==> src/rtl/axi_seq_msg_if.sv <==
// AXI-Lite bus bundle between the message sequencer (master) and the peripheral
// interconnect (slave).
interface axi_seq_msg_if #(
  parameter int AW = 32,
  parameter int DW = 32
);
  logic [AW-1:0]   M_AWADDR;
  logic            M_AWVALID;
  logic            M_AWREADY;
  logic [DW-1:0]   M_WDATA;
  logic [DW/8-1:0] M_WSTRB;
  logic            M_WVALID;
  logic            M_WREADY;
  logic [1:0]      M_BRESP;
  logic            M_BVALID;
  logic            M_BREADY;
  logic [AW-1:0]   M_ARADDR;
  logic            M_ARVALID;
  logic            M_ARREADY;
  logic [DW-1:0]   M_RDATA;
  logic [1:0]      M_RRESP;
  logic            M_RVALID;
  logic            M_RREADY;

  modport master (
    output M_AWADDR, M_AWVALID, input M_AWREADY,
    output M_WDATA, M_WSTRB, M_WVALID, input M_WREADY,
    input M_BRESP, M_BVALID, output M_BREADY,
    output M_ARADDR, M_ARVALID, input M_ARREADY,
    input M_RDATA, M_RRESP, M_RVALID, output M_RREADY
  );

  modport slave (
    input M_AWADDR, M_AWVALID, output M_AWREADY,
    input M_WDATA, M_WSTRB, M_WVALID, output M_WREADY,
    output M_BRESP, M_BVALID, input M_BREADY,
    input M_ARADDR, M_ARVALID, output M_ARREADY,
    output M_RDATA, M_RRESP, M_RVALID, input M_RREADY
  );
endinterface

==> src/rtl/axi_seq_msg.sv <==
// AXI-Lite micro-sequencer: streams bytes from a message RAM to a UART TXDATA register,
// polling STATUS before each byte. Define AXI_SEQ_TIMEOUT_EN to bound polling per byte.
module axi_seq_msg #(
  parameter int          AW           = 32,
  parameter int          DW           = 32,
  parameter logic [31:0] UART_BASE    = 32'h4000_0000,
  parameter logic [31:0] TXDATA_OFS   = 32'h0,
  parameter logic [31:0] STATUS_OFS   = 32'h8,
  parameter int          BUSY_BIT     = 0,
  parameter int          DEPTH        = 64,
  parameter int          POLL_TIMEOUT = 1024
) (
  input  logic                     ACLK,
  input  logic                     ARESET,
  input  logic                     ram_we,
  input  logic [$clog2(DEPTH)-1:0] ram_waddr,
  input  logic [7:0]               ram_wdata,
  input  logic                     cmd_valid,
  output logic                     cmd_ready,
  input  logic [$clog2(DEPTH)-1:0] cmd_addr,
  input  logic [$clog2(DEPTH):0]   cmd_len,
  output logic                     busy,
  output logic                     done,
  output logic                     err,
  output logic [1:0]               err_code,
  axi_seq_msg_if.master            m
);
  localparam int AL = $clog2(DEPTH);
  localparam logic [DW/8-1:0] STRB_BYTE0 = 1;

  typedef enum logic [2:0] {IDLE, POLL_AR, POLL_R, WR, WR_B, NEXT, ERR} state_t;

  state_t          state, state_next;
  logic [1:0]      code_next;
  logic [7:0]      mem [DEPTH];
  logic [AL-1:0]   ptr;
  logic [AL:0]     rem;
  logic            accept;
  logic            status_busy;
  logic            timeout_hit;
  logic            ar_valid, r_ready, aw_valid, w_valid, b_ready;
  logic [AW-1:0]   ar_addr, aw_addr;
  logic [DW-1:0]   w_data;
  logic [DW/8-1:0] w_strb;
  logic            unused_ok;

  assign accept      = cmd_ready && cmd_valid;
  assign status_busy = m.M_RDATA[BUSY_BIT];
  assign unused_ok   = ^{m.M_RDATA, 32'(POLL_TIMEOUT)};

  assign m.M_ARVALID = ar_valid;
  assign m.M_ARADDR  = ar_addr;
  assign m.M_RREADY  = r_ready;
  assign m.M_AWVALID = aw_valid;
  assign m.M_AWADDR  = aw_addr;
  assign m.M_WVALID  = w_valid;
  assign m.M_WDATA   = w_data;
  assign m.M_WSTRB   = w_strb;
  assign m.M_BREADY  = b_ready;

  always_ff @(posedge ACLK) begin
    if (ram_we) mem[ram_waddr] <= ram_wdata;
  end

`ifdef AXI_SEQ_TIMEOUT_EN
  localparam int PW = $clog2(POLL_TIMEOUT + 1);
  logic [PW-1:0] poll_cnt;

  // Counts busy STATUS reads for the current byte; cleared on a non-busy read or a new command.
  assign timeout_hit = (poll_cnt == PW'(POLL_TIMEOUT - 1));

  always_ff @(posedge ACLK or posedge ARESET) begin
    if (ARESET)
      poll_cnt <= '0;
    else if (accept)
      poll_cnt <= '0;
    else if (state == POLL_R && m.M_RVALID)
      poll_cnt <= (m.M_RRESP == 2'b00 && status_busy) ? poll_cnt + 1'b1 : '0;
  end
`else
  assign timeout_hit = 1'b0;
`endif

  always_comb begin
    state_next = state;
    code_next  = err_code;
    case (state)
      IDLE:    if (accept && cmd_len != '0) state_next = POLL_AR;
      POLL_AR: if (m.M_ARREADY) state_next = POLL_R;
      POLL_R: begin
        if (m.M_RVALID) begin
          if (m.M_RRESP != 2'b00) begin
            state_next = ERR;
            code_next  = 2'b01;
          end else if (status_busy) begin
            if (timeout_hit) begin
              state_next = ERR;
              code_next  = 2'b11;
            end else begin
              state_next = POLL_AR;
            end
          end else begin
            state_next = WR;
          end
        end
      end
      // AW and W complete independently; a dropped VALID means that half is finished.
      WR: if ((!aw_valid || m.M_AWREADY) && (!w_valid || m.M_WREADY)) state_next = WR_B;
      WR_B: begin
        if (m.M_BVALID) begin
          if (m.M_BRESP != 2'b00) begin
            state_next = ERR;
            code_next  = 2'b10;
          end else begin
            state_next = NEXT;
          end
        end
      end
      NEXT:    state_next = (rem == (AL+1)'(1)) ? IDLE : POLL_AR;
      ERR:     state_next = IDLE;
      default: state_next = IDLE;
    endcase
  end

  always_ff @(posedge ACLK or posedge ARESET) begin
    if (ARESET) begin
      state     <= IDLE;
      cmd_ready <= 1'b0;
      busy      <= 1'b0;
      done      <= 1'b0;
      err       <= 1'b0;
      err_code  <= 2'b00;
      ptr       <= '0;
      rem       <= '0;
      ar_valid  <= 1'b0;
      ar_addr   <= '0;
      r_ready   <= 1'b0;
      aw_valid  <= 1'b0;
      aw_addr   <= '0;
      w_valid   <= 1'b0;
      w_data    <= '0;
      w_strb    <= '0;
      b_ready   <= 1'b0;
    end else begin
      state     <= state_next;
      cmd_ready <= (state_next == IDLE);
      busy      <= (state_next != IDLE);
      done      <= (accept && cmd_len == '0) || (state == NEXT && rem == (AL+1)'(1));
      err       <= (state == ERR);
      err_code  <= accept ? 2'b00 : code_next;

      if (accept) begin
        ptr <= cmd_addr;
        rem <= cmd_len;
      end else if (state == NEXT) begin
        ptr <= ptr + 1'b1;
        rem <= rem - 1'b1;
      end

      ar_valid <= (state_next == POLL_AR);
      ar_addr  <= AW'(UART_BASE + STATUS_OFS);
      r_ready  <= (state_next == POLL_R);
      b_ready  <= (state_next == WR_B);

      if (state != WR && state_next == WR) begin
        aw_valid <= 1'b1;
        aw_addr  <= AW'(UART_BASE + TXDATA_OFS);
        w_valid  <= 1'b1;
        w_data   <= DW'(mem[ptr]);
        w_strb   <= STRB_BYTE0;
      end else begin
        if (aw_valid && m.M_AWREADY) aw_valid <= 1'b0;
        if (w_valid && m.M_WREADY) w_valid <= 1'b0;
      end
    end
  end
endmodule
==> src/flat_wrapper.sv <==
// flat-port wrapper written by rule: the top's interface ports become plain ports
module axi_seq_msg_flat 
#(
  parameter int          AW           = 32,
  parameter int          DW           = 32,
  parameter logic [31:0] UART_BASE    = 32'h4000_0000,
  parameter logic [31:0] TXDATA_OFS   = 32'h0,
  parameter logic [31:0] STATUS_OFS   = 32'h8,
  parameter int          BUSY_BIT     = 0,
  parameter int          DEPTH        = 64,
  parameter int          POLL_TIMEOUT = 1024
)
  (ACLK, ARESET, ram_we, ram_waddr, ram_wdata, cmd_valid, cmd_ready, cmd_addr, cmd_len, busy, done, err, err_code, m_M_AWADDR, m_M_AWVALID, m_M_AWREADY, m_M_WDATA, m_M_WSTRB, m_M_WVALID, m_M_WREADY, m_M_BRESP, m_M_BVALID, m_M_BREADY, m_M_ARADDR, m_M_ARVALID, m_M_ARREADY, m_M_RDATA, m_M_RRESP, m_M_RVALID, m_M_RREADY);
  axi_seq_msg_if #(.AW(AW), .DW(DW)) m_i ();
  input  logic ACLK;
  input  logic ARESET;
  input  logic ram_we;
  input  logic [$clog2(DEPTH)-1:0] ram_waddr;
  input  logic [7:0] ram_wdata;
  input  logic cmd_valid;
  output logic cmd_ready;
  input  logic [$clog2(DEPTH)-1:0] cmd_addr;
  input  logic [$clog2(DEPTH):0] cmd_len;
  output logic busy;
  output logic done;
  output logic err;
  output logic [1:0] err_code;
  output wire logic [$bits(m_i.M_AWADDR)-1:0] m_M_AWADDR;
  output wire logic [$bits(m_i.M_AWVALID)-1:0] m_M_AWVALID;
  input wire logic [$bits(m_i.M_AWREADY)-1:0] m_M_AWREADY;
  output wire logic [$bits(m_i.M_WDATA)-1:0] m_M_WDATA;
  output wire logic [$bits(m_i.M_WSTRB)-1:0] m_M_WSTRB;
  output wire logic [$bits(m_i.M_WVALID)-1:0] m_M_WVALID;
  input wire logic [$bits(m_i.M_WREADY)-1:0] m_M_WREADY;
  input wire logic [$bits(m_i.M_BRESP)-1:0] m_M_BRESP;
  input wire logic [$bits(m_i.M_BVALID)-1:0] m_M_BVALID;
  output wire logic [$bits(m_i.M_BREADY)-1:0] m_M_BREADY;
  output wire logic [$bits(m_i.M_ARADDR)-1:0] m_M_ARADDR;
  output wire logic [$bits(m_i.M_ARVALID)-1:0] m_M_ARVALID;
  input wire logic [$bits(m_i.M_ARREADY)-1:0] m_M_ARREADY;
  input wire logic [$bits(m_i.M_RDATA)-1:0] m_M_RDATA;
  input wire logic [$bits(m_i.M_RRESP)-1:0] m_M_RRESP;
  input wire logic [$bits(m_i.M_RVALID)-1:0] m_M_RVALID;
  output wire logic [$bits(m_i.M_RREADY)-1:0] m_M_RREADY;
  assign m_M_AWADDR = m_i.M_AWADDR;
  assign m_M_AWVALID = m_i.M_AWVALID;
  assign m_i.M_AWREADY = m_M_AWREADY;
  assign m_M_WDATA = m_i.M_WDATA;
  assign m_M_WSTRB = m_i.M_WSTRB;
  assign m_M_WVALID = m_i.M_WVALID;
  assign m_i.M_WREADY = m_M_WREADY;
  assign m_i.M_BRESP = m_M_BRESP;
  assign m_i.M_BVALID = m_M_BVALID;
  assign m_M_BREADY = m_i.M_BREADY;
  assign m_M_ARADDR = m_i.M_ARADDR;
  assign m_M_ARVALID = m_i.M_ARVALID;
  assign m_i.M_ARREADY = m_M_ARREADY;
  assign m_i.M_RDATA = m_M_RDATA;
  assign m_i.M_RRESP = m_M_RRESP;
  assign m_i.M_RVALID = m_M_RVALID;
  assign m_M_RREADY = m_i.M_RREADY;
  axi_seq_msg #(.AW(AW), .DW(DW), .UART_BASE(UART_BASE), .TXDATA_OFS(TXDATA_OFS), .STATUS_OFS(STATUS_OFS), .BUSY_BIT(BUSY_BIT), .DEPTH(DEPTH), .POLL_TIMEOUT(POLL_TIMEOUT)) u_core (.ACLK(ACLK), .ARESET(ARESET), .ram_we(ram_we), .ram_waddr(ram_waddr), .ram_wdata(ram_wdata), .cmd_valid(cmd_valid), .cmd_ready(cmd_ready), .cmd_addr(cmd_addr), .cmd_len(cmd_len), .busy(busy), .done(done), .err(err), .err_code(err_code), .m(m_i));
endmodule
==> config.mk <==
export PLATFORM = ihp-sg13g2
export DESIGN_NAME = axi_seq_msg_flat
export DESIGN_NICKNAME = d
export VERILOG_FILES = /design/src/rtl/axi_seq_msg_if.sv /design/src/rtl/axi_seq_msg.sv /design/src/flat_wrapper.sv
export SDC_FILE = /design/constraint.sdc
export NUM_CORES = 1
export LEC_CHECK = 0
export BUFFER_PORTS_ARGS = -buffer_cell sg13g2_buf_2
export CAP_MARGIN = 0
export CORE_ASPECT_RATIO = 1.75
export CORE_MARGIN = 17
export CORE_UTILIZATION = 60
export DETAILED_ROUTE_END_ITERATION = 7
export HOLD_SLACK_MARGIN = 0.06
export PLACE_DENSITY = 0.82
export SYNTH_ARGS = -nofsm -noshare
export SYNTH_HDL_FRONTEND = slang
export SYNTH_SLANG_ARGS = --single-unit
==> constraint.sdc <==
create_clock -name ACLK -period 1.4 [get_ports ACLK]
set_input_delay 0.35 -clock ACLK [delete_from_list [all_inputs] [get_ports ACLK]]
set_output_delay 0.35 -clock ACLK [all_outputs]
set_load 0.01 [all_outputs]
# Yosys cells after proc, flatten, opt, wreduce, memory -nomap -nowiden
# Memory sizes are Yosys's and may differ from the RTL's. A register that Yosys moved wholly into a read port is not among the register bits.
# Index checks and enable logic that the tools add are counted.
# W data, S select, Z words.
# word_totals
word_cells,85
mem_count,1
register_bits,29
out_inout_bits,111
ramBits,512
# memory_table
name,depth,width,rd,rd_ports_with_merged_regs,wr,line,rtl
u_core.mem,64,8,1,1,1,axi_seq_msg.sv:35,logic [7:0] mem [DEPTH];
# classes
n_reduce_logical,25
n_addsub,2
eq_ne,16
n_mux,26
# op_table
op,n
$mux W3,6
$pmux W3 S6,1
$mux W2,7
$mux W7,2
$eq A3 B2 Y1 const B,4
$eq A3 B3 Y1 const B,4
$mux W6,2
$reduce_bool A2 Y1,5
$ne A3 B2 Y1 const B,3
$logic_and A1 B1 Y1,8
$eq A7 B1 Y1 const B,1
$logic_not A7 Y1,1
$mux W1,7
$reduce_bool A7 Y1,1
$sub A7 B1 Y7 const B,1
$add A6 B1 Y6 const B,1
$eq A3 B1 Y1 const B,2
$logic_not A3 Y1,2
$ne A3 B1 Y1 const B,2
$reduce_bool A3 Y1,2
$reduce_and A5 Y1,1
$pmux W2 S2,1
$logic_or A1 B1 Y1,3
$logic_not A1 Y1,2

# Depth between registers and ports, before layout
# Gate-level depths: netlist of the first run.
# depth
ltp_word,8
mapped_depth,10
ltp_nobuf,6

# Worst setup path after synthesis of the first run
# OpenSTA, ideal clock, no wires.
# synth_timing
path_type,input-to-reg
start,in cmd_valid
end,reg u_core.w_data[5] (netlist: u_core.m.M_WDATA[5]) (read register of u_core.mem)
cell_stages,8
path_slack_ns,0.122
n_path_buf,2
arrival_ns,1.149
path_cell_list,nand2_1 > buf_1 > nor3_1 > a22oi_1 > a21o_2 > buf_16 > nor4_2 > a22oi_1
# synth_via
elab_chain_cells,6
# synth_rtl
item,line,rtl
start: declaration,flat_wrapper.sv:20,input logic cmd_valid;
$logic_and A1 B1 Y1,axi_seq_msg.sv:47,assign accept = cmd_ready && cmd_valid;
$logic_and A1 B1 Y1,axi_seq_msg.sv:88,IDLE: if (accept && cmd_len != '0) state_next = POLL_AR;
$mux W3,axi_seq_msg.sv:88,
$pmux W3 S6,axi_seq_msg.sv:87,case (state)
$eq A3 B2 Y1,axi_seq_msg.sv:165,if (state != WR && state_next == WR) begin
$logic_and A1 B1 Y1,axi_seq_msg.sv:165,
end: declaration,axi_seq_msg.sv:43,logic [DW-1:0] w_data;
# Every way passes these cells.
# A chain may end at the register's enable or synchronous reset.

==> results of run 1 <==
==> per-layer routing <==
layer | global-route usage [%] | vias up | wire length, um
Metal1 | - | 8995 | -
Metal2 | 36.8 | 9144 | 59000
Metal3 | 17.5 | 1002 | 39200
Metal4 | 1.54 | 22 | 9110
Metal5 | 0 | - | 144
==> cells in the mapped netlist, drive strengths merged <==
| master | count | area, um2 |
|---|---|---|
| nor2 | 107 | 784 |
| xnor2 | 11 | 160 |
| nor3 | 13 | 147 |
| xor2 | 2 | 29.0 |
| nor4 | 10 | 120 |
| nand2b | 77 | 699 |
| nand4 | 6 | 65.3 |
| a21o | 4 | 52.6 |
| nand3 | 29 | 263 |
| tiehi | 1 | 7.26 |
| mux4 | 77 | 2930 |
| mux2 | 579 | 10500 |
| tielo | 1 | 7.26 |
| dfrbpq | 549 | 26900 |
| nor2b | 22 | 200 |
| o21ai | 66 | 599 |
| buf | 317 | 3100 |
| a22oi | 33 | 358 |
| and4 | 4 | 58.1 |
| nand3b | 4 | 50.8 |
| nand2 | 52 | 388 |
| or4 | 3 | 43.5 |
| a21oi | 44 | 399 |
| and2 | 17 | 154 |
| and3 | 2 | 25.4 |
| inv | 23 | 127 |
| or3 | 3 | 38.1 |
| or2 | 9 | 81.6 |
| a221oi | 24 | 348 |
==> registers in the layout, summed over array words and instances, names as in the netlist <==
signal and flops:
u_core.cmd_ready 1, u_core.state 3, u_core.m.M_RREADY 1, u_core.busy 1, u_core.mem 512, u_core.m.M_BREADY 1
u_core.m.M_WVALID 1, u_core.ptr 6, u_core.m.M_AWVALID 1, u_core.err 1, u_core.err_code 2, u_core.m.M_WDATA 8
u_core.done 1, u_core.rem 7, u_core.m.M_WSTRB 1, u_core.m.M_ARADDR 1, u_core.m.M_ARVALID 1
==> timing repair <==
action,4_1_cts,5_1_grt
setup buffers,10,8
endpoints found under the setup margin,8,13
pin swaps,19,42
gates resized for setup,47,41
==> final cells by class <==
cell class	count	share of cell area (%)
Multi-Input combinational cell	1198	30.5
Sequential cell	549	44.2
Inverter	23	0.224
Tie cell	601	7.16
Clock buffer	98	7.27
Timing Repair Buffer	506	10.6
==> final timing paths <==
kind                       cells after the start                start  slack (ps)                   to
setup reg to reg                               9        u_core.ptr[2]        -140  u_core.m.M_WDATA[0]
hold reg to reg                                2  u_core.m.M_WDATA[7]         300  u_core.m.M_WDATA[7]
hold / removal                                 3           cmd_len[6]         210        u_core.rem[6]
setup / recovery                               9        u_core.ptr[2]        -140  u_core.m.M_WDATA[0]
max in group asynchronous                      4               ARESET         740          u_core.busy
min in group asynchronous                      3               ARESET         380        u_core.rem[5]
==> critical path: stages, from the launching register on <==
cell and delay [ps]:
dfrbpq_2 230, buf_16 110, buf_16 80, buf_16 70
mux4_1 260, a22oi_1 110, nand2_2 70, o21ai_1 250
a21oi_2 90, mux2_1 130
==> cell families (layout without fill, tap and decap cells) <==
| kind of cell | count (synthesis) | count (layout) |
|---|---|---|
| DFF | 549 | 549 |
| muxes | 656 | 656 |
| and+or+nand+nor | 358 | 358 |
| AOI/OAI and AO/OA | 171 | 171 |
| other | 2 | 601 |
| buffers and inverters | 340 | 627 |
| xor gates and xnor gates | 13 | 13 |
==> where the power goes <==
part           total, mW  internal [mW]  switching [mW]
clock network       14.9           10.1            4.85
logic               13.9           7.55            6.35
registers           25.3           24.4           0.941
total               54.2           42.0            12.1
==> metrics.cfg, run 1 <==
[clock_tree]
clk_pin_slew_ps=30
clock-sinks=549
cts_tree=done
cts_buffers=86
clockBufferDepth=3
h-tree-depth=4
postCtsHoldBufs=0
clk_latency_ps=330
clockRootBuffer=buf_16

[placed_design]
post_dp_cell_area_um2=55700
port_buffers=63
hpwlAfterDp_um=78900
placed_cells=2860
gp_congestion=0.533
pre_cts_ws_ps=-335

[die]
core-area_um2=80300
taps=0
initial_core_util_pct=60.6
dieHeight_um=411
rows=99
die_w_um=249
pin_count=183
die-area_um2=102000

[timing]
fmax_mhz=648
setup_viol=8
fin_hold_ws_ps=212
drv_fanout=1
finalHoldViolations=0
maxSlewHeadroom_pct=86.5
rsz0062_at_grt=true
worstMarginPinSlew_ps=339
timing.final.ws_setup_ps=-142
finalCritPeriodShare_pct=110
fin_crit_ps=1540
drv_slew=0
setup-tns-final_ps=-923
skew_ps=6.99

[cells_and_area]
design_area_um2=60900
multi_input_area_um2=18600
fin_nets=3037
fill_cells=2878
n_antenna_cell=0
area_growth_pct=25.2
final_common_cell=mux2_1
register_area_um2=26900
final_cell_mix=mux2_1, dfrbpq_1, tiehi
drive_gt1_share_pct=14.5
final_cells=2975
fin_util_pct=75.8

[route]
num_vias=19200
drt_iter0_drc=1776
drc=0
postRouteAntennaNets=0
wl_um=108000
viasPerCell=6.44
wl_per_cell_um=36.1
dr.pass1.iters=5

[grt]
grt_pass1_vias=19200
grt_pass1_wl_um=156000
track_usage_pct=13.5
grt_max_degree=17
antenna_found_initial=0
gr-total-overflow=0

[setup_path]
cp_max_fo=6
cp_data_required_time_ps=1600
cp.arrival_ps=1750
critPathCaptureType=register
crit_path_start_kind=register
crit_type=register to register

[pwr]
power_leakage_nw=1760
ir_worst_vdd_mv=27.0
finalPower_mw=54.2
power_density_nw_per_um2=890

[yosys]
synthMuxAreaShare_pct=27.6
synth_comb_area_leader=multiplexers
yosysWarnings=1
seq_area_frac_synth_pct=55.3
synth_area_um2=48600
ys_types=39
yosys.area_share.simple_pct=6.41
synthXorXnorAreaFrac_pct=0.388
avgSynthCellArea_um2=23.3
synth_compound_area_share_pct=3.61
yosys_register_bits=549
syn_inst=2089

[outcome]
violations=max-fanout violations, negative setup slack
outcome=complete, but fails checks

[hold_path]
holdCritPathClass=input port to register

[flow_run]
drv_cap=0

Note: power is estimated with default switching activity, not from simulation.
==> run 2: changes to the inputs <==
--- a/config.mk
+++ b/config.mk
@@ -5,6 +5,7 @@
 export SDC_FILE = /design/constraint.sdc
 export NUM_CORES = 1
 export LEC_CHECK = 0
+export ABC_AREA = 1
 export BUFFER_PORTS_ARGS = -buffer_cell sg13g2_buf_2
 export CAP_MARGIN = 0
 export CORE_ASPECT_RATIO = 1.75
==> metrics.cfg, run 2 <==
[cells_and_area]
final_cell_mix=nand2_1, o21ai_1, dfrbpq_1  ; was mux2_1, dfrbpq_1, tiehi
n_antenna_cell=0  ; unchanged
largest_register_ffs=512  ; unchanged
drive_gt1_share_pct=13.8  ; was 14.5%
area_growth_pct=23.4  ; was 25.2%
top_register=u_core.mem  ; unchanged
fin_nets=4252  ; was 3037
fill_cells=3396  ; was 2878
final_common_cell=nand2_1  ; was mux2_1

[timing]
setup_viol=8  ; unchanged
fin_crit_ps=1510  ; was 1540 ps
finalHoldViolations=0  ; unchanged
rsz0062_at_grt=true  ; unchanged
setup-tns-final_ps=-768  ; was -923 ps
fmax_mhz=662  ; was 648 MHz
finalCritPeriodShare_pct=108  ; was 110%
timing.final.ws_setup_ps=-111  ; was -142 ps
drv_slew=0  ; unchanged
skew_ps=9.77  ; was 6.99 ps
worstMarginPinSlew_ps=300  ; was 339 ps
drv_fanout=1  ; unchanged
maxSlewHeadroom_pct=88.0  ; was 86.5%

[pwr]
power_density_nw_per_um2=882  ; was 890 nW/um2
power_frac_seq_pct=45.8  ; was 46.8%
finalPower_mw=55.3  ; was 54.2 mW
power_leakage_nw=1820  ; was 1760 nW
combPwrFrac_pct=27.0  ; was 25.6%
p_int_mw=40.8  ; was 42.0 mW
p_sw_share_pct=26.2  ; was 22.4%
netSwitchingPower_mw=14.5  ; was 12.1 mW
ir_worst_vdd_mv=24.0  ; was 27.0 mV
pwr-share-clk_pct=27.2  ; was 27.6%

[setup_path]
critPathMaxStageDelay_ps=210  ; was 260 ps
startpoint=u_core.ptr[0]  ; was u_core.ptr[2]
crit_path_start_kind=register  ; unchanged
reg2reg_from=u_core.ptr[0]  ; was u_core.ptr[2]
r2r_slack_ps=-110  ; was -140 ps
worstSetupEndpoint=u_core.m.M_WDATA[7]  ; was u_core.m.M_WDATA[0]
critical_path_buf_inv_count=4  ; was 3
critical_path.slowest_cell=dfrbpq_2  ; was mux4_1
r2r-end=u_core.m.M_WDATA[7]  ; was u_core.m.M_WDATA[0]
crit_chain=buf_16 > nor2_2 > buf_8 > buf_8 > buf_8 > a22oi_1 > nand3_1 > nand3_1 > nand3_1 > nand2_1 > nor2b_2 > nor2_2 > nor2_2  ; was buf_16 > buf_16 > buf_16 > mux4_1 > a22oi_1 > nand2_2 > o21ai_1 > a21oi_2 > mux2_1
cp_data_required_time_ps=1610  ; was 1600 ps
cp.arrival_ps=1720  ; was 1750 ps
cp_max_fo=6  ; unchanged
crit_family=simple AND/OR/NAND/NOR gates  ; was compound AO/OA/AOI/OAI gates
crit_type=register to register  ; unchanged
r2r_cells=13  ; was 9
cp.depth=13  ; was 9
critPathCaptureType=register  ; unchanged

[grt]
use_metal2_pct=40.4  ; was 36.8%
antenna_found_initial=0  ; unchanged
grt_use_metal3_pct=18.9  ; was 17.5%
gr-total-overflow=0  ; unchanged
grt_max_degree=17  ; unchanged
grt_pass1_wl_um=181000  ; was 156000 um
track_usage_pct=14.9  ; was 13.5%
groute.layer.metal4.usage_pct=2.66  ; was 1.54%
grt_pass1_vias=23800  ; was 19200
grt-busiest-layer=Metal2  ; unchanged

[route]
wl_um=123000  ; was 108000 um
postRouteAntennaNets=0  ; unchanged
dr.pass1.iters=5  ; unchanged
num_vias=26100  ; was 19200
drc=0  ; unchanged
viasPerCell=6.23  ; was 6.44
drt_iter0_drc=2565  ; was 1776
wl_per_cell_um=29.5  ; was 36.1 um

[placed_design]
hpwlAfterDp_um=89800  ; was 78900 um
port_buffers=63  ; unchanged
gp_congestion=0.523  ; was 0.533

[yosys]
netlist.area_leader.share_pct=52.9  ; was 55.3%
post-synth-top-area-cell=dfrbpq_1  ; unchanged
synthXorXnorAreaFrac_pct=0.171  ; was 0.388%
netlist_top_cells_count=nand2_1, o21ai_1, dfrbpq_1  ; was mux2_1, dfrbpq_1, buf_1
yosys_register_bits=549  ; unchanged
yosys.area_share.simple_pct=21.6  ; was 6.41%
synthTopCellsByArea=dfrbpq_1, nand2_1, o21ai_1  ; was dfrbpq_1, mux2_1, mux4_1
ys.flop_type=dfrbpq_1  ; unchanged
seq_area_frac_synth_pct=52.9  ; was 55.3%
synthMuxAreaShare_pct=0  ; was 27.6%
ys_types=32  ; was 39
yosysWarnings=1  ; unchanged
syn_inst=3252  ; was 2089
synth_compound_area_share_pct=13.9  ; was 3.61%
synth_comb_area_leader=simple AND/OR/NAND/NOR gates  ; was multiplexers
synth_area_um2=50800  ; was 48600 um2
avgSynthCellArea_um2=15.6  ; was 23.3 um2
yosysMostFrequentCell=nand2_1  ; was mux2_1

[clock_tree]
postCtsHoldBufs=0  ; unchanged
clockRootBuffer=buf_16  ; unchanged
clk_latency_ps=330  ; about the same
clock-sinks=549  ; unchanged
h-tree-depth=4  ; unchanged
cts_tree=done  ; unchanged
clockBufferDepth=3  ; unchanged
cts_buffers=86  ; unchanged
clk_pin_slew_ps=20  ; was 30 ps

[die]
initial_core_util_pct=60.7  ; was 60.6%
taps=0  ; unchanged
pin_count=183  ; unchanged
die_w_um=254  ; was 249 um
rows=101  ; was 99
die-area_um2=106000  ; was 102000 um2
core-area_um2=83700  ; was 80300 um2
dieHeight_um=419  ; was 411 um

[flow_run]
drv_cap=0  ; unchanged

[hold_path]
holdCritPathClass=input port to register  ; unchanged

[outcome]
outcome=complete, but fails checks  ; unchanged
violations=max-fanout violations, negative setup slack  ; unchanged

==> run 2: kinds of logic after synthesis <==
| kind of cell | count (synthesis) |
|---|---|
| buffers and inverters | 530 |
| AO/OA/AOI/OAI | 773 |
| AND/OR/NAND/NOR | 1392 |
| other | 2 |
| flip-flops | 549 |
| XOR/XNOR | 6 |
==> run 2: layout make-up <==
class	count	area, um2	area share, %
Multi-Input combinational cell	2171	18300	29.3
Clock buffer	98	4420	7.06
Sequential cell	549	26900	42.9
Timing Repair Buffer	645	7850	12.5
Inverter	126	826	1.32
Tie cell	601	4360	6.96
==> run 2: worst min path at each step <==
stage	startpoint	end	slack, ps	cells past startpoint
floorplan	u_core.mem[10][7]	u_core.mem[10][7]	260	2
global placement	u_core.mem[51][2]	u_core.mem[51][2]	270	2
detailed placement	u_core.mem[26][6]	u_core.mem[26][6]	280	2
CTS	m_M_WREADY	u_core.m.M_WVALID	130	2
global route	m_M_WREADY	u_core.m.M_WVALID	120	2
finish	m_M_WREADY	u_core.m.M_WVALID	180	2
==> run 2: stage by stage <==
| step | instance area, um2 | hold WS [ps] | util (%) | std cells | setup WS (ps) |
|---|---|---|---|---|---|
| global placement | 57400 | 274 | 68.5 | 4068 | -183 |
| CTS | 62500 | 125 | 74.6 | 4186 | -105 |
| finish | 62700 | 179 | 74.9 | 4190 | -111 |
| detailed placement | 57400 | 279 | 68.5 | 4068 | -211 |
| floorplan | 55200 | 265 | - | 3851 | 157 |
| global route | 62700 | 123 | 74.9 | 4190 | -249 |
==> run 2: layer usage <==
layer / wire, um / vias up
Metal1: - / 12200
Metal2: 62400 / 11900
Metal3: 44800 / 1911
Metal4: 16000 / 35
Metal5: 201 / -
==> run 2: repair_timing <==
| action | CTS | global route |
|---|---|---|
| pin swaps | 48 | 28 |
| setup buffers | 21 | 6 |
| endpoints found under the setup margin | 10 | 10 |
| gates resized for setup | 77 | 25 |
==> run 2: power groups by stage <==
stage	combinational [mW]	sequential, mW	clock, mW
global route	16.0	25.5	15.6
finish	14.9	25.4	15.0
CTS	14.3	25.3	15.0
global placement	13.0	25.4	0
floorplan	8.34	25.1	0
detailed placement	13.3	25.4	0
==> run 3: changes to the inputs <==
--- a/config.mk
+++ b/config.mk
@@ -9,11 +9,10 @@
 export BUFFER_PORTS_ARGS = -buffer_cell sg13g2_buf_2
 export CAP_MARGIN = 0
 export CORE_ASPECT_RATIO = 1.75
-export CORE_MARGIN = 17
-export CORE_UTILIZATION = 60
+export CORE_MARGIN = 24
+export CORE_UTILIZATION = 45
 export DETAILED_ROUTE_END_ITERATION = 7
 export HOLD_SLACK_MARGIN = 0.06
-export PLACE_DENSITY = 0.82
 export SYNTH_ARGS = -nofsm -noshare
 export SYNTH_HDL_FRONTEND = slang
 export SYNTH_SLANG_ARGS = --single-unit
==> metrics.cfg, run 3 (synthesis gave the netlist of run 2 again) <==
[route]
viasPerCell=5.82  ; was 6.23
drt_iter0_drc=1669  ; was 2565
dr.pass1.iters=5  ; unchanged
wl_um=119000  ; was 123000 um
metal3WireLength_um=45000  ; was 44800 um
num_vias=24400  ; was 26100
postRouteAntennaNets=0  ; unchanged
metal2_length_um=66200  ; was 62400 um
dr_wl_metal4_um=8290  ; was 16000 um
wl_per_cell_um=28.5  ; was 29.5 um
drc=0  ; unchanged

[cells_and_area]
top_register=u_core.mem  ; unchanged
n_antenna_cell=0  ; unchanged
fin_nets=4259  ; was 4252
final_common_cell=nand2_1  ; unchanged
largest_register_ffs=512  ; unchanged
fill_cells=6116  ; was 3396
drive_gt1_share_pct=15.4  ; was 13.8%
area_growth_pct=24.6  ; was 23.4%
final_cells=4197  ; was 4190
design_area_um2=63300  ; was 62700 um2
final_cell_mix=nand2_1, o21ai_1, dfrbpq_1  ; unchanged

[pwr]
p_int_mw=41.1  ; was 40.8 mW
combPwrFrac_pct=27.3  ; was 27.0%
power_density_nw_per_um2=874  ; was 882 nW/um2
pwr-share-clk_pct=27.1  ; was 27.2%
netSwitchingPower_mw=14.2  ; was 14.5 mW
power_frac_seq_pct=45.6  ; was 45.8%
ir_worst_vdd_mv=29.5  ; was 24.0 mV
power_leakage_nw=3400  ; was 1820 nW
p_sw_share_pct=25.7  ; was 26.2%

[die]
die_w_um=302  ; was 254 um
pin_count=183  ; unchanged
initial_core_util_pct=45.7  ; was 60.7%
taps=0  ; unchanged
rows=116  ; was 101
die-area_um2=149000  ; was 106000 um2
dieHeight_um=493  ; was 419 um
core-area_um2=111000  ; was 83700 um2

[setup_path]
cp.arrival_ps=1760  ; was 1720 ps
cp_max_fo=6  ; unchanged
crit_type=register to register  ; unchanged
cp_data_required_time_ps=1610  ; about the same
crit_path_start_kind=register  ; unchanged
critPathCaptureType=register  ; unchanged

[timing]
fin_crit_ps=1550  ; was 1510 ps
finalHoldViolations=0  ; unchanged
skew_ps=8.61  ; was 9.77 ps
timing.final.ws_setup_ps=-146  ; was -111 ps
finalCritPeriodShare_pct=110  ; was 108%
setup-tns-final_ps=-704  ; was -768 ps
drv_fanout=1  ; unchanged
worstMarginPinSlew_ps=335  ; was 300 ps
drv_slew=0  ; unchanged
maxSlewHeadroom_pct=86.6  ; was 88.0%
rsz0062_at_grt=true  ; unchanged
fmax_mhz=647  ; was 662 MHz
setup_viol=8  ; unchanged

[clock_tree]
cts_tree=done  ; unchanged
clockBufferDepth=3  ; unchanged
clk_pin_slew_ps=20  ; about the same
clk_latency_ps=330  ; about the same
cts_buffers=86  ; unchanged
h-tree-depth=4  ; unchanged
clockRootBuffer=buf_16  ; unchanged
clock-sinks=549  ; unchanged

[grt]
grt_max_degree=17  ; unchanged
grt_pass1_wl_um=172000  ; was 181000 um
track_usage_pct=10.3  ; was 14.9%
antenna_found_initial=0  ; unchanged
grt_pass1_vias=22900  ; was 23800
gr-total-overflow=0  ; unchanged

[placed_design]
gp_congestion=0.496  ; was 0.523
post_dp_cell_area_um2=57900  ; was 57400 um2
port_buffers=63  ; unchanged
placed_cells=4084  ; was 4068
hpwlAfterDp_um=92900  ; was 89800 um

[flow_run]
drv_cap=0  ; unchanged

[outcome]
violations=max-fanout violations, negative setup slack  ; unchanged
outcome=complete, but fails checks  ; unchanged

[hold_path]
holdCritPathClass=input port to register  ; unchanged

==> run 3: cell types whose count changed in the layout (fill, tap and decap cells not counted), sizes merged <==
cell | previous run | this run
buf | 743 | 750
==> run 3: layer usage <==
metal	part of all wire (%)	track usage, %
Metal2	55	27.6
Metal4	6.9	0.888
Metal5	0	0
Metal3	38	14.0
==> run 3: critical path, cell delays in order, from the launching register on <==
cell	delay, ps
dfrbpq_1	190
buf_8	100
inv_4	40
nor2_2	110
buf_1	110
nand3_1	150
buf_4	130
nor2b_1	80
nand2_2	80
nand2_2	60
nand2_2	30
nand3_1	160
nand2_1	90
nand2_1	60
nand2_1	30
==> run 3: final cells by class <==
class                           instances  area (um2)  area share [%]
Tie cell                              601        4360            6.89
Timing Repair Buffer                  652        8410            13.3
Sequential cell                       549       26900            42.5
Clock buffer                           98        4420            6.98
Multi-Input combinational cell       2171       18400            29.1
Inverter                              126         811            1.28
==> run 3: repair_timing <==
action	4_1_cts	5_1_grt
resized for setup	88	54
setup buffers	11	7
endpoints found under the setup margin	9	10
hold buffers	0	0
pin swaps	33	52
==> run 3: path summary, 6_finish.rpt <==
check | startpoint | endpoint | slack, ps | depth (start not counted)
max | u_core.ptr[0] | u_core.m.M_WDATA[6] | -150 | 14
max reg2reg | u_core.ptr[0] | u_core.m.M_WDATA[6] | -150 | 14
max in group asynchronous | ARESET | u_core.rem[2] | 740 | 3
min reg2reg | u_core.mem[53][1] | u_core.mem[53][1] | 280 | 2
min | cmd_addr[4] | u_core.ptr[4] | 220 | 3
min in group asynchronous | ARESET | u_core.err | 410 | 2
==> run 3: power groups by stage <==
stage	registers, mW	logic [mW]	clock network (mW)
global placement	25.4	13.6	0
global route	25.4	16.3	15.7
detailed placement	25.4	13.7	0
CTS	25.3	14.6	15.1
finish	25.3	15.1	15.0
floorplan	25.1	8.34	0
==> run 3: per-stage QoR <==
step	total power, mW	hold slack (ps)	worst slack (ps)	utilization, %
floorplan	33.4	265	157	-
global placement	39.0	274	-198	52.0
detailed placement	39.1	278	-194	52.0
CTS	54.9	144	-96.4	56.5
global route	57.4	142	-215	56.9
finish	55.4	216	-146	56.9
